===== src/rtl/stream_pkg.sv =====
// Shared definitions for the 8-to-1 round-robin stream mux.
//   N_CH          number of input channels
//   SEL_W         width of a channel index
//   mux_state_t   IDLE: free to arbitrate; LOCK: a packet is in flight
//   sel_to_onehot index -> one-hot channel mask
package stream_pkg;

  localparam int N_CH  = 8;
  localparam int SEL_W = 3;

  typedef enum logic {
    ST_IDLE = 1'b0,
    ST_LOCK = 1'b1
  } mux_state_t;

  function automatic logic [N_CH-1:0] sel_to_onehot(input logic [SEL_W-1:0] s);
    logic [N_CH-1:0] r;
    r    = '0;
    r[s] = 1'b1;
    return r;
  endfunction

endpackage


===== src/rtl/rr_arbiter_8.sv =====
// Combinational 8-way round-robin arbiter.
//   req      in   request per channel
//   ptr      in   highest-priority channel; search goes ptr, ptr+1, ... (mod 8)
//   gnt      out  one-hot grant (all zero when nothing requests)
//   gnt_idx  out  index of the granted channel (0 when nothing requests)
//   any      out  at least one request present
module rr_arbiter_8
  import stream_pkg::*;
(
  input  logic [N_CH-1:0]  req,
  input  logic [SEL_W-1:0] ptr,
  output logic [N_CH-1:0]  gnt,
  output logic [SEL_W-1:0] gnt_idx,
  output logic             any
);

  always_comb begin
    logic [SEL_W-1:0] idx;
    gnt     = '0;
    gnt_idx = '0;
    any     = 1'b0;
    idx     = '0;
    // Walk the channels starting at ptr; the 3-bit add wraps 7 -> 0.
    for (int k = 0; k < N_CH; k++) begin
      idx = ptr + SEL_W'(k);
      if (!any && req[idx]) begin
        any          = 1'b1;
        gnt[idx]     = 1'b1;
        gnt_idx      = idx;
      end
    end
  end

endmodule


===== src/rtl/stream_mux_8x1_rr.sv =====
// Merges eight valid/ready packet streams onto one registered output using
// round-robin arbitration at packet granularity (packets never interleave).
// Each output beat carries the index of its source channel in out_sel.
//   clk, rst        clock, synchronous active-high reset
//   in_valid/in_data/in_last/in_ready   eight input streams (channel i at
//                   in_data[i*WIDTH +: WIDTH])
//   out_valid/out_data/out_last/out_sel/out_ready   merged output stream
//   dbg_state, dbg_ptr, dbg_lock_ch     internal arbitration state
//
// Handshake: a beat moves when valid and ready are both high at a rising
// clock edge. A producer holds valid and its payload until accepted; ready
// may depend combinationally on valid. The output register stays stable
// while out_valid=1 and out_ready=0.
module stream_mux_8x1_rr
  import stream_pkg::*;
#(
  parameter int WIDTH = 8
) (
  input  logic                  clk,
  input  logic                  rst,
  input  logic [N_CH-1:0]       in_valid,
  input  logic [N_CH*WIDTH-1:0] in_data,
  input  logic [N_CH-1:0]       in_last,
  output logic [N_CH-1:0]       in_ready,
  output logic                  out_valid,
  output logic [WIDTH-1:0]      out_data,
  output logic                  out_last,
  output logic [SEL_W-1:0]      out_sel,
  input  logic                  out_ready,
  output mux_state_t            dbg_state,
  output logic [SEL_W-1:0]      dbg_ptr,
  output logic [SEL_W-1:0]      dbg_lock_ch
);

  mux_state_t       state_q, state_d;
  logic [SEL_W-1:0] ptr_q, ptr_d;
  logic [SEL_W-1:0] lock_q, lock_d;

  logic             out_valid_q, out_valid_d;
  logic [WIDTH-1:0] out_data_q, out_data_d;
  logic             out_last_q, out_last_d;
  logic [SEL_W-1:0] out_sel_q, out_sel_d;

  logic             load;
  logic             xfer;
  logic [N_CH-1:0]  arb_req;
  logic [N_CH-1:0]  gnt;
  logic [SEL_W-1:0] gnt_idx;
  logic             arb_any;
  logic [WIDTH-1:0] g_data;
  logic             g_last;

  // The output register can take a beat when it is empty or being drained.
  assign load = ~out_valid_q | out_ready;

  // While a packet is in flight only its channel may compete; bubbles on it
  // simply produce no grant rather than letting another channel in.
  assign arb_req = (state_q == ST_LOCK) ? (in_valid & sel_to_onehot(lock_q)) : in_valid;

  rr_arbiter_8 u_arb (
    .req     (arb_req),
    .ptr     (ptr_q),
    .gnt     (gnt),
    .gnt_idx (gnt_idx),
    .any     (arb_any)
  );

  assign in_ready = (load && !rst) ? gnt : '0;
  assign xfer     = arb_any & load & ~rst;
  assign g_data   = in_data[int'(gnt_idx)*WIDTH +: WIDTH];
  assign g_last   = in_last[gnt_idx];

  // Packet-level FSM: the pointer only advances when a packet ends.
  always_comb begin
    state_d = state_q;
    ptr_d   = ptr_q;
    lock_d  = lock_q;
    case (state_q)
      ST_IDLE: begin
        if (xfer) begin
          if (g_last) begin
            ptr_d = gnt_idx + SEL_W'(1);
          end else begin
            state_d = ST_LOCK;
            lock_d  = gnt_idx;
          end
        end
      end
      ST_LOCK: begin
        if (xfer && g_last) begin
          state_d = ST_IDLE;
          ptr_d   = lock_q + SEL_W'(1);
        end
      end
      default: state_d = ST_IDLE;
    endcase
  end

  // Output register: a new beat replaces the old one in the same cycle it
  // is consumed, so back-to-back beats flow without bubbles.
  always_comb begin
    out_valid_d = out_valid_q;
    out_data_d  = out_data_q;
    out_last_d  = out_last_q;
    out_sel_d   = out_sel_q;
    if (xfer) begin
      out_valid_d = 1'b1;
      out_data_d  = g_data;
      out_last_d  = g_last;
      out_sel_d   = gnt_idx;
    end else if (load && out_ready) begin
      out_valid_d = 1'b0;
    end
  end

  always_ff @(posedge clk) begin
    if (rst) begin
      state_q     <= ST_IDLE;
      ptr_q       <= '0;
      lock_q      <= '0;
      out_valid_q <= 1'b0;
      out_data_q  <= '0;
      out_last_q  <= 1'b0;
      out_sel_q   <= '0;
    end else begin
      state_q     <= state_d;
      ptr_q       <= ptr_d;
      lock_q      <= lock_d;
      out_valid_q <= out_valid_d;
      out_data_q  <= out_data_d;
      out_last_q  <= out_last_d;
      out_sel_q   <= out_sel_d;
    end
  end

  assign out_valid   = out_valid_q;
  assign out_data    = out_data_q;
  assign out_last    = out_last_q;
  assign out_sel     = out_sel_q;
  assign dbg_state   = state_q;
  assign dbg_ptr     = ptr_q;
  assign dbg_lock_ch = lock_q;

endmodule


===== config.mk =====
export PLATFORM = asap7
export DESIGN_NAME = stream_mux_8x1_rr
export DESIGN_NICKNAME = d
export VERILOG_FILES = /design/src/rtl/stream_pkg.sv /design/src/rtl/rr_arbiter_8.sv /design/src/rtl/stream_mux_8x1_rr.sv
export SDC_FILE = /design/constraint.sdc
export NUM_CORES = 1
export LEC_CHECK = 0
export BUFFER_PORTS_ARGS = -buffer_cell BUFx2_ASAP7_75t_R
export CORE_UTILIZATION = 45
export CORNER = WC
export CTS_CLUSTER_SIZE = 40
export DETAILED_ROUTE_END_ITERATION = 10
export PLACE_DENSITY = 0.7
export SLEW_MARGIN = 10
export SYNTH_ARGS = -nofsm -noshare
export SYNTH_HDL_FRONTEND = slang
export SYNTH_SLANG_ARGS = --single-unit

===== constraint.sdc =====
# times in ps, capacitances in fF
create_clock -name clk -period 1199 [get_ports clk]
set_clock_uncertainty 20 [all_clocks]
set_input_delay 119.9 -clock clk [delete_from_list [all_inputs] [get_ports clk]]
set_output_delay 119.9 -clock clk [all_outputs]
set_load 1 [all_outputs]

==> results.md, run 1 <==
* Clk Latency, worst-skew pair at 77 ps
* Max IR drop VDD at 2.24 mV
* ANT cells at 0
* Largest net degree at the start of global routing at 33
* First-pass GRT wire length at 2260 um
* Fraction of the mapped netlist area in simple logic gates at 35.6%
* Post-synth ARST share at 0%
* DRT Wirelength at 1450 um
* Crit path kind: reg -> out
* Delay-heaviest family, CP: simple AND/OR/NAND/NOR gates
* GRT M3 Usage at 20.5%
* Final period util at 89.1%
* Inserted Clock Buffers at 3
* Slowest stage delay, CP at 135 ps
* Port buffer count at 110
* Dpl hpwl at 1170 um
* XOR/XNOR share of the synthesized area at 2.35%
* WL/cell at 2.24 um
* Max-capacitance violation count at 0
* 1st-iter DRT viols at 142
* Die X at 13.0 um
* Die height at 13.0 um
* Clk root buf: BUFx4
* Worst-path clk slew at 35 ps
* CORE AREA at 118 um^2
* Antenna-violating nets left at 0
* Max Clk Rate at 0.936 GHz
* Seq/Total Area, Yosys at 10.7%
* M4 usage in global routing at 2.75%
* Postcts setup bufs at 0
* Pre-CTS WS at 212 ps
* Area grow syn2layout at 13.4%
* Final setup fails at 0
* Crit. End Element: primary output
* GR peak layer: M2
* Final min period at 1068 ps
* CP cell instances: INVx1 -> AND2x2 -> AOI221x1 -> NOR3x1 -> OR5x1 -> OR4x1 -> OA21x2 -> OA21x2 -> AO21x1 -> OR5x1 -> INVx1 -> BUFx2
* Initial cell density of the core at 46.2%
* # clock sinks at 20
* Post-synth top area share at 10.7%
* Area contributors post-synth: DFFHQNx1, NAND2x1, AND2x2, AO21x1, AOI221x1
* Main combinational cell family by area after synthesis: compound AO/OA/AOI/OAI gates
* Hold-fix buffers, CTS at 0
* Top cells by count, synth: NAND2x1, AND2x2, AO21x1
* Global route overflow at 0
* H-tree depth at 1
* # rows at 40
* Synthesized Nets at 571
* Syn Inst Count at 488
* Total GRT Usage at 10.2%
* Yosys cell types at 40
* Post-Syn Area at 54.7 um^2
* CTS tree: done
* Adder-cell share of the synthesized area at 0%
* HP Class: in -> reg
* GR Util M2 at 22.4%
* Top cell type by total area after synthesis: DFFHQNx1
* Max-slew violation count at 0
* Tightest Pin Transition at 239 ps
* Synth Register Bits at 20
* Drt drc at 0
* DIE AREA at 170 um^2
* Power density cells at 4910 nW/um^2
* Crit path launch type: flip-flop
* Proportion of layout cells with a drive suffix above 1 at 48.4%
* Via count of the first global-routing pass at 4813
* Via count at 5085
* Setup TNS at 0 ps
* Compound-Gate Fraction of Synth Area at 41.0%
* Worst path bufs/invs at 3
* Slowest cell on crit path: DFFHQNx2
* DRT Pass-1 Iters at 4
* Via density at 7.90
* CP Max Fanout at 17
* Status: complete, no violations
* Top_reg_cell synth: DFFHQNx1
* CP arrival at 928 ps
* Placer Congestion at 0.623
* CP required at 1059 ps
* Post-CTS resize count at 0
* I/O pin count at 111
* RSZ-0062 raised after global routing: no
* Layout net count at 648
* Yosys warns at 1
* Mapped Avg Cell Area at 0.112 um^2
* Final worst slack at 131 ps
* Count of final hold-check violations at 0
* Longest Clk Path Bufs at 2
* Count leader, synth: NAND2x1
* Leakage at 0.714 uW
* Slew headroom at 25.2%
power breakdown:
part	total, uW	leakage (uW)	internal, uW	switching, uW
clock network	9.05	0.00601	3.82	5.22
registers	30.7	0.0565	25.2	5.47
logic	265	0.651	123	141
cell type report:
type	instances	area, um^2
fillers	683	56.4
inverters	36	1.62
clock buffers	3	0.306
flip-flops and latches	20	5.85
multi-input cells	386	43.1
well taps	80	2.33
repair buffers	118	8.68
clock inverters	1	0.0729
per-stage QoR:
step | total power [uW] | util (%) | area (um^2) | hold slack, ps | instances
2_1_floorplan | 270 | - | 54.7 | 61.8 | 488
3_3_place_gp | 291 | 52.0 | 61.6 | 65.5 | 640
3_5_place_dp | 294 | 52.0 | 61.6 | 66.6 | 640
4_1_cts | 303 | 52.4 | 62.0 | 41.0 | 644
5_1_grt | 317 | 52.4 | 62.0 | 40.5 | 644
6_report | 305 | 52.4 | 62.0 | 40.8 | 644
layout by cell type, fill, tap and decap left out, types with 3 or more instances in the layout:
cell,n
OR4x1,11
AO31x2,8
OR2x2,3
NAND2x1,64
OR3x1,15
OR3x2,3
XNOR2x2,6
OR5x1,4
NOR2x1,11
AO221x1,15
AO32x1,10
OA31x2,3
AO22x1,3
INVx1,34
AO211x2,3
NOR3x1,4
BUFx4,3
AOI221x1,13
OA21x2,19
AOI21x1,3
BUFx2,117
AOI211x1,8
AO33x2,12
AND2x2,63
OA211x2,21
AND3x1,17
OAI21x1,12
AO21x1,38
DFFHQNx1,19
AND4x1,7
registers in the layout, indices dropped and copies added, names as in the netlist:
register	cells
dbg_lock_ch	3
dbg_ptr	3
dbg_state	1
out_data	8
out_last	1
out_sel	3
out_valid	1
kinds of logic after synthesis:
kind of cell | Yosys count
AO/OA/AOI/OAI | 169
XOR/XNOR | 8
buffers and inverters | 82
flip-flops | 20
AND/OR/NAND/NOR | 209
final timing paths:
check | to | slack, ps | start | cells after the start
worst max-delay path | in_ready[7] | 131 | dbg_ptr[1] | 12
worst max register to register | out_data[7] | 203 | dbg_ptr[1] | 13
worst min-delay path | out_last | 41 | rst | 2
worst min register to register | out_last | 66 | out_last | 1
per-layer routing:
metal	vias up	wire (um)
M3	338	674
M2	2695	516
M5	0	97
M7	-	0
M6	0	0
M4	88	157
M1	1964	-
No activity file was read; power rests on OpenSTA's default activity.
==> run 2, diff against run 1 <==
--- a/config.mk
+++ b/config.mk
@@ -11,6 +11,7 @@
 export CTS_CLUSTER_SIZE = 40
 export DETAILED_ROUTE_END_ITERATION = 10
 export PLACE_DENSITY = 0.7
+export RECOVER_POWER = 50
 export SLEW_MARGIN = 10
 export SYNTH_ARGS = -nofsm -noshare
 export SYNTH_HDL_FRONTEND = slang
==> run 2 against run 1 <==
Compared with the run above: critical path depth decreased by 1; global-route usage unchanged; utilization decreased by 0.20 points; hold slack got worse by 0.13 ps; design area decreased by 0.38%; sequential power about the same; cell count unchanged; total power decreased by 0.34%; clock-buffer cell count unchanged; setup slack got worse by 29 ps; largest power group unchanged.
==> results.md, run 2 (same netlist as run 1, synthesis figures left out) <==
* Worst-path clk slew at 35 ps (about the same)
* Total GRT Usage at 10.2% (unchanged)
* CP cell instances: INVx1 -> AND2x2 -> AOI221x1 -> OR3x1 -> AND5x1 -> AND4x1 -> AOI221x1 -> AND3x1 -> OR5x1 -> INVx1 -> BUFx2 (was INVx1 -> AND2x2 -> AOI221x1 -> NOR3x1 -> OR5x1 -> OR4x1 -> OA21x2 -> OA21x2 -> AO21x1 -> OR5x1 -> INVx1 -> BUFx2)
* Postcts setup bufs at 0 (unchanged)
* Reg area at 5.85 um^2 (unchanged)
* Final period util at 91.5% (was 89.1%)
* Port buffer count at 110 (unchanged)
* RSZ-0062 raised after global routing: no (unchanged)
* DRT Pass-1 Iters at 4 (unchanged)
* CORE AREA at 118 um^2 (unchanged)
* Layout net count at 648 (unchanged)
* CTS tree: done (unchanged)
* Largest net degree at the start of global routing at 33 (unchanged)
* Slew headroom at 25.7% (was 25.2%)
* Longest Clk Path Bufs at 2 (unchanged)
* Final setup fails at 0 (unchanged)
* GR Util M2 at 22.4% (unchanged)
* Crit path launch type: flip-flop (unchanged)
* I/O pin count at 111 (unchanged)
* Hold Path Stages at 2 (unchanged)
* R2R Path Start: dbg_ptr[1] (unchanged)
* Max FFs per register at 8 (unchanged)
* Clk root buf: BUFx4 (unchanged)
* ANT cells at 0 (unchanged)
* Global route overflow at 0 (unchanged)
* Power density cells at 4910 nW/um^2 (about the same)
* Max-capacitance violation count at 0 (unchanged)
* FF-to-FF End: dbg_ptr[2] (was out_data[7])
* Slowest stage delay, CP at 136 ps (was 135 ps)
* Area grow syn2layout at 13.0% (was 13.4%)
* 1st-iter DRT viols at 144 (was 142)
* Slowest cell on crit path: DFFHQNx2 (unchanged)
* Final min period at 1097 ps (was 1068 ps)
* # clock sinks at 20 (unchanged)
* CP Max Fanout at 17 (unchanged)
* Status: complete, no violations (unchanged)
* Antenna-violating nets left at 0 (unchanged)
* Max-slew violation count at 0 (unchanged)
* Crit path kind: reg -> out (unchanged)
* Highest-count cells in the layout ignoring fill and taps: BUFx2, NAND2x1, AND2x2, AO21x1, INVx1 (unchanged)
* Placer Congestion at 0.623 (unchanged)
* Leakage at 0.710 uW (was 0.714 uW)
* DP Area at 61.6 um^2 (unchanged)
* Post-CTS resize count at 0 (unchanged)
* HP Class: in -> reg (unchanged)
* Fill count at 681 (was 683)
* Cell area after layout at 61.8 um^2 (was 62.0 um^2)
* Via count at 5090 (was 5085)
* Clk Latency, worst-skew pair at 77 ps (about the same)
* Max Clk Rate at 0.912 GHz (was 0.936 GHz)
* H-tree depth at 1 (unchanged)
* Tightest Pin Transition at 238 ps (was 239 ps)
* # rows at 40 (unchanged)
* First-pass GRT wire length at 2260 um (unchanged)
* Proportion of layout cells with a drive suffix above 1 at 47.7% (was 48.4%)
* Dpl hpwl at 1170 um (unchanged)
* Crit. End Element: primary output (unchanged)
* Hold-fix buffers, CTS at 0 (unchanged)
* CP arrival at 957 ps (was 928 ps)
* Via density at 7.90 (about the same)
* GRT M3 Usage at 20.5% (unchanged)
* Leading cell type in the layout, fill and taps excluded: BUFx2 (unchanged)
* Area of the multi-input gates at 43.0 um^2 (was 43.1 um^2)
* Setup TNS at 0 ps (unchanged)
* Worst reg2reg setup slack at 191 ps (was 203 ps)
* Pre-CTS WS at 212 ps (unchanged)
* DRT Wirelength at 1450 um (about the same)
* CP required at 1059 ps (about the same)
* M4 usage in global routing at 2.75% (unchanged)
* Max IR drop VDD at 2.23 mV (was 2.24 mV)
* GR peak layer: M2 (unchanged)
* DIE AREA at 170 um^2 (unchanged)
* R2r worst-path depth at 12 (was 13)
* Die X at 13.0 um (unchanged)
* Count of final hold-check violations at 0 (unchanged)
* Inserted Clock Buffers at 3 (unchanged)
* Hold Startpoint: rst (unchanged)
* Via count of the first global-routing pass at 4813 (unchanged)
* WL/cell at 2.25 um (was 2.24 um)
* Drt drc at 0 (unchanged)
* Final worst slack at 102 ps (was 131 ps)
* Hold Path End: out_last (unchanged)
* Die height at 13.0 um (unchanged)
* Initial cell density of the core at 46.2% (unchanged)
-- run 2: power breakdown --
part	internal [uW]	leakage, uW	switching (uW)
Sequential	25.2	0.0565	5.38
Combinational	122	0.647	141
Clock	3.82	0.00601	5.22
-- run 2: area by class of cell --
class	count	share of cell area [%]
Clock buffer	3	0.496
Sequential cell	20	9.47
Tap cell	80	3.78
Inverter	36	2.55
Clock inverter	1	0.118
Multi-Input combinational cell	386	69.5
Timing Repair Buffer	118	14.0
-- run 2: worst max path at each step --
| stage | endpoint | slack (ps) | start | cells after the start |
|---|---|---|---|---|
| 2_1_floorplan | in_ready[7] | 304 | in_valid[4] | 14 |
| 3_3_place_gp | out_data[7] | 229 | dbg_ptr[1] | 13 |
| 3_5_place_dp | out_data[6] | 212 | dbg_ptr[1] | 13 |
| 4_1_cts | in_ready[7] | 138 | dbg_ptr[1] | 12 |
| 5_1_grt | in_ready[7] | 74 | dbg_ptr[1] | 11 |
| 6_report | in_ready[7] | 102 | dbg_ptr[1] | 11 |
-- run 2: per-layer routing --
| layer | routed length [um] | up-vias |
|---|---|---|
| M7 | 0 | - |
| M6 | 0 | 0 |
| M5 | 99 | 0 |
| M4 | 151 | 90 |
| M3 | 676 | 350 |
| M2 | 521 | 2686 |
| M1 | - | 1964 |
-- run 2: per-stage QoR --
| step | std cells | util, % | hold WS [ps] | power [uW] |
|---|---|---|---|---|
| after floorplan | 488 | - | 61.8 | 270 |
| after global placement | 640 | 52.0 | 65.5 | 291 |
| after detailed placement | 640 | 52.0 | 66.6 | 294 |
| after CTS | 644 | 52.4 | 41.0 | 303 |
| after global routing | 644 | 52.2 | 40.5 | 316 |
| final | 644 | 52.2 | 40.7 | 304 |
-- run 2: critical path, delay by kind of cell, from the launching register on --
family	cells	cell delay, ps
simple gates	6	456
buf+inv	3	147
compound gates	2	136
flops	1	136
==> run 3, diff against run 2 <==
==> constraint.sdc (replaced) <==
# times in ps, capacitances in fF
create_clock -name clk -period 1160 [get_ports clk]
set_clock_uncertainty 20 [all_clocks]
set_input_delay 116 -clock clk [delete_from_list [all_inputs] [get_ports clk]]
set_output_delay 116 -clock clk [all_outputs]
set_load 1 [all_outputs]
==> run 3 against run 2 <==
Compared with the run above: sequential cell count stayed put; critical path type unchanged; critical endpoint unchanged; highest routed layer unchanged; utilization hardly changed; largest power group unchanged; register-to-register slack worse by 30 ps; wire length is 1.3% higher; largest cell class unchanged; clock power is 8.6% higher; total power is 3.8% higher.
==> results.md, run 3 (same netlist as run 1, synthesis figures left out) <==
* Hold-fix buffers, CTS at 0 (unchanged)
* Max FFs per register at 8 (unchanged)
* Post-layout util at 52.1% (was 52.2%)
* Drt drc at 0 (unchanged)
* Power density cells at 5100 nW/um^2 (was 4910 nW/um^2)
* 1st-iter DRT viols at 186 (was 144)
* Hold Startpoint: rst (unchanged)
* Placer Congestion at 0.623 (about the same)
* # rows at 40 (unchanged)
* Slew headroom at 27.3% (was 25.7%)
* H-tree depth at 1 (unchanged)
* Leading cell type in the layout, fill and taps excluded: BUFx2 (unchanged)
* Clk root buf: BUFx4 (unchanged)
* Inserted Clock Buffers at 3 (unchanged)
* DIE AREA at 170 um^2 (unchanged)
* Count of final hold-check violations at 0 (unchanged)
* Hold Path Stages at 2 (unchanged)
* Post-CTS resize count at 0 (unchanged)
* DRT Pass-1 Iters at 4 (unchanged)
* Hold Path End: out_last (unchanged)
* Setup TNS at 0 ps (unchanged)
* Die height at 13.0 um (unchanged)
* P_int at 156 uW (was 151 uW)
* Longest Clk Path Bufs at 2 (unchanged)
* Largest net degree at the start of global routing at 40 (was 33)
* Share of total power in combinational logic at 87.0% (was 86.9%)
* Die X at 13.0 um (unchanged)
* Via count of the first global-routing pass at 4761 (was 4813)
* Leakage at 0.708 uW (was 0.710 uW)
* Clk Latency, worst-skew pair at 78 ps (was 77 ps)
* Tightest Pin Transition at 233 ps (was 238 ps)
* Crit. End Element: primary output (unchanged)
* Postcts setup bufs at 0 (unchanged)
* Final period util at 94.1%
* Max-slew violation count at 0 (unchanged)
* Area of the multi-input gates at 43.0 um^2 (unchanged)
* HP Class: in -> reg (unchanged)
* Worst-path clk slew at 37 ps (was 35 ps)
* Port buffer count at 110 (unchanged)
* Total GRT Usage at 10.3% (was 10.2%)
* Proportion of layout cells with a drive suffix above 1 at 47.7% (unchanged)
* DRT Wirelength at 1470 um (was 1450 um)
* Crit path kind: reg -> out (unchanged)
* CP required at 1024 ps (was 1059 ps)
* Area grow syn2layout at 12.9% (was 13.0%)
* Hold WS at 37.0 ps (was 40.7 ps)
* Reg area at 5.85 um^2 (unchanged)
* Via density at 7.93 (was 7.90)
* Global route overflow at 0 (unchanged)
* Clock power share at 3.1% (was 3.0%)
* ANT cells at 0 (unchanged)
* Fill count at 655 (was 681)
* Psw at 158 uW (was 151 uW)
* Max Clk Rate at 0.917 GHz
* Initial cell density of the core at 46.2% (unchanged)
* R2r worst-path depth at 12 (unchanged)
* WL/cell at 2.28 um (was 2.25 um)
* Worst reg2reg setup slack at 161 ps (was 191 ps)
* Final min period at 1091 ps
* Antenna-violating nets left at 0 (unchanged)
* Max-capacitance violation count at 0 (unchanged)
* Layout net count at 648 (unchanged)
* Via count at 5110 (was 5090)
* Crit path launch type: flip-flop (unchanged)
* Sequential power share at 9.9% (was 10.1%)
* CP arrival at 955 ps (was 957 ps)
* I/O pin count at 111 (unchanged)
* CP Max Fanout at 39 (was 17)
* CORE AREA at 118 um^2 (unchanged)
* Dpl hpwl at 1170 um (about the same)
* # clock sinks at 20 (unchanged)
* FF-to-FF End: dbg_ptr[1] (was dbg_ptr[2])
* CTS tree: done (unchanged)
* R2R Path Start: dbg_ptr[0] (was dbg_ptr[1])
* Max IR drop VDD at 2.84 mV (was 2.23 mV)
* Final setup fails at 0 (unchanged)
* Highest-count cells in the layout ignoring fill and taps: BUFx2, NAND2x1, AND2x2, AO21x1, INVx1 (unchanged)
* Status: complete, no violations (unchanged)
* First-pass GRT wire length at 2290 um (was 2260 um)
* Switching part of the total power at 50.1% (was 49.9%)
* RSZ-0062 raised after global routing: no (unchanged)
==> run 3: cell count changes in the layout (fill, tap and decap cells not counted) <==
cell / change
BUFx3: +1
BUFx6f: -1
==> run 3: layout make-up <==
type | instances | share of cell area, %
clock inverters | 1 | 0.118
repair buffers | 118 | 14.0
clock buffers | 3 | 0.496
inverters | 36 | 2.55
multi-input cells | 386 | 69.6
well taps | 80 | 3.78
flip-flops and latches | 20 | 9.48
==> run 3: worst max-delay path, stage by stage (launching register included) <==
cell and delay (ps):
DFFHQNx2 97, BUFx3 82, NOR2x1 81, XNOR2x2 91, NAND3x1 51, AND5x1 79, AND4x1 85, AOI221x1 87
AND3x1 85, OR5x1 82, INVx1 19, BUFx2 30
==> run 3: routing by layer <==
layer,wire length [um],vias up,global-route usage [%]
M7,0,-,0
M6,0,0,0
M5,80,0,3.16
M4,165,81,2.85
M3,686,364,20.2
M2,535,2701,23.8
M1,-,1964,-
==> run 3: how the worst max path moves through the flow <==
stage                   startpoint     endpoint  slack, ps  cells after the start
floorplan           dbg_lock_ch[1]  in_ready[7]        270                     15
global placement        dbg_ptr[0]   dbg_ptr[0]        201                     12
detailed placement      dbg_ptr[0]   dbg_ptr[0]        185                     12
CTS                     dbg_ptr[0]  in_ready[7]        109                     12
global route        dbg_lock_ch[0]  in_ready[7]         42                     11
finish                  dbg_ptr[1]  in_ready[7]         69                     11
==> run 3: power by group through the flow <==
stage | clock network (uW) | logic, uW | registers (uW)
3_5_place_dp | 0 | 271 | 32.1
6_report | 9.83 | 274 | 31.2
3_3_place_gp | 0 | 268 | 32.0
2_1_floorplan | 0 | 251 | 28.8
4_1_cts | 9.86 | 272 | 31.4
5_1_grt | 10.2 | 285 | 31.6
==> run 3: through the flow <==
step	power [uW]	setup WS, ps	area, um^2	std cells
after CTS	313	109	62.0	644
after global placement	300	201	61.6	640
after global routing	327	42.1	61.7	644
after detailed placement	303	185	61.6	640
after floorplan	279	270	54.7	488
final	315	68.9	61.7	644
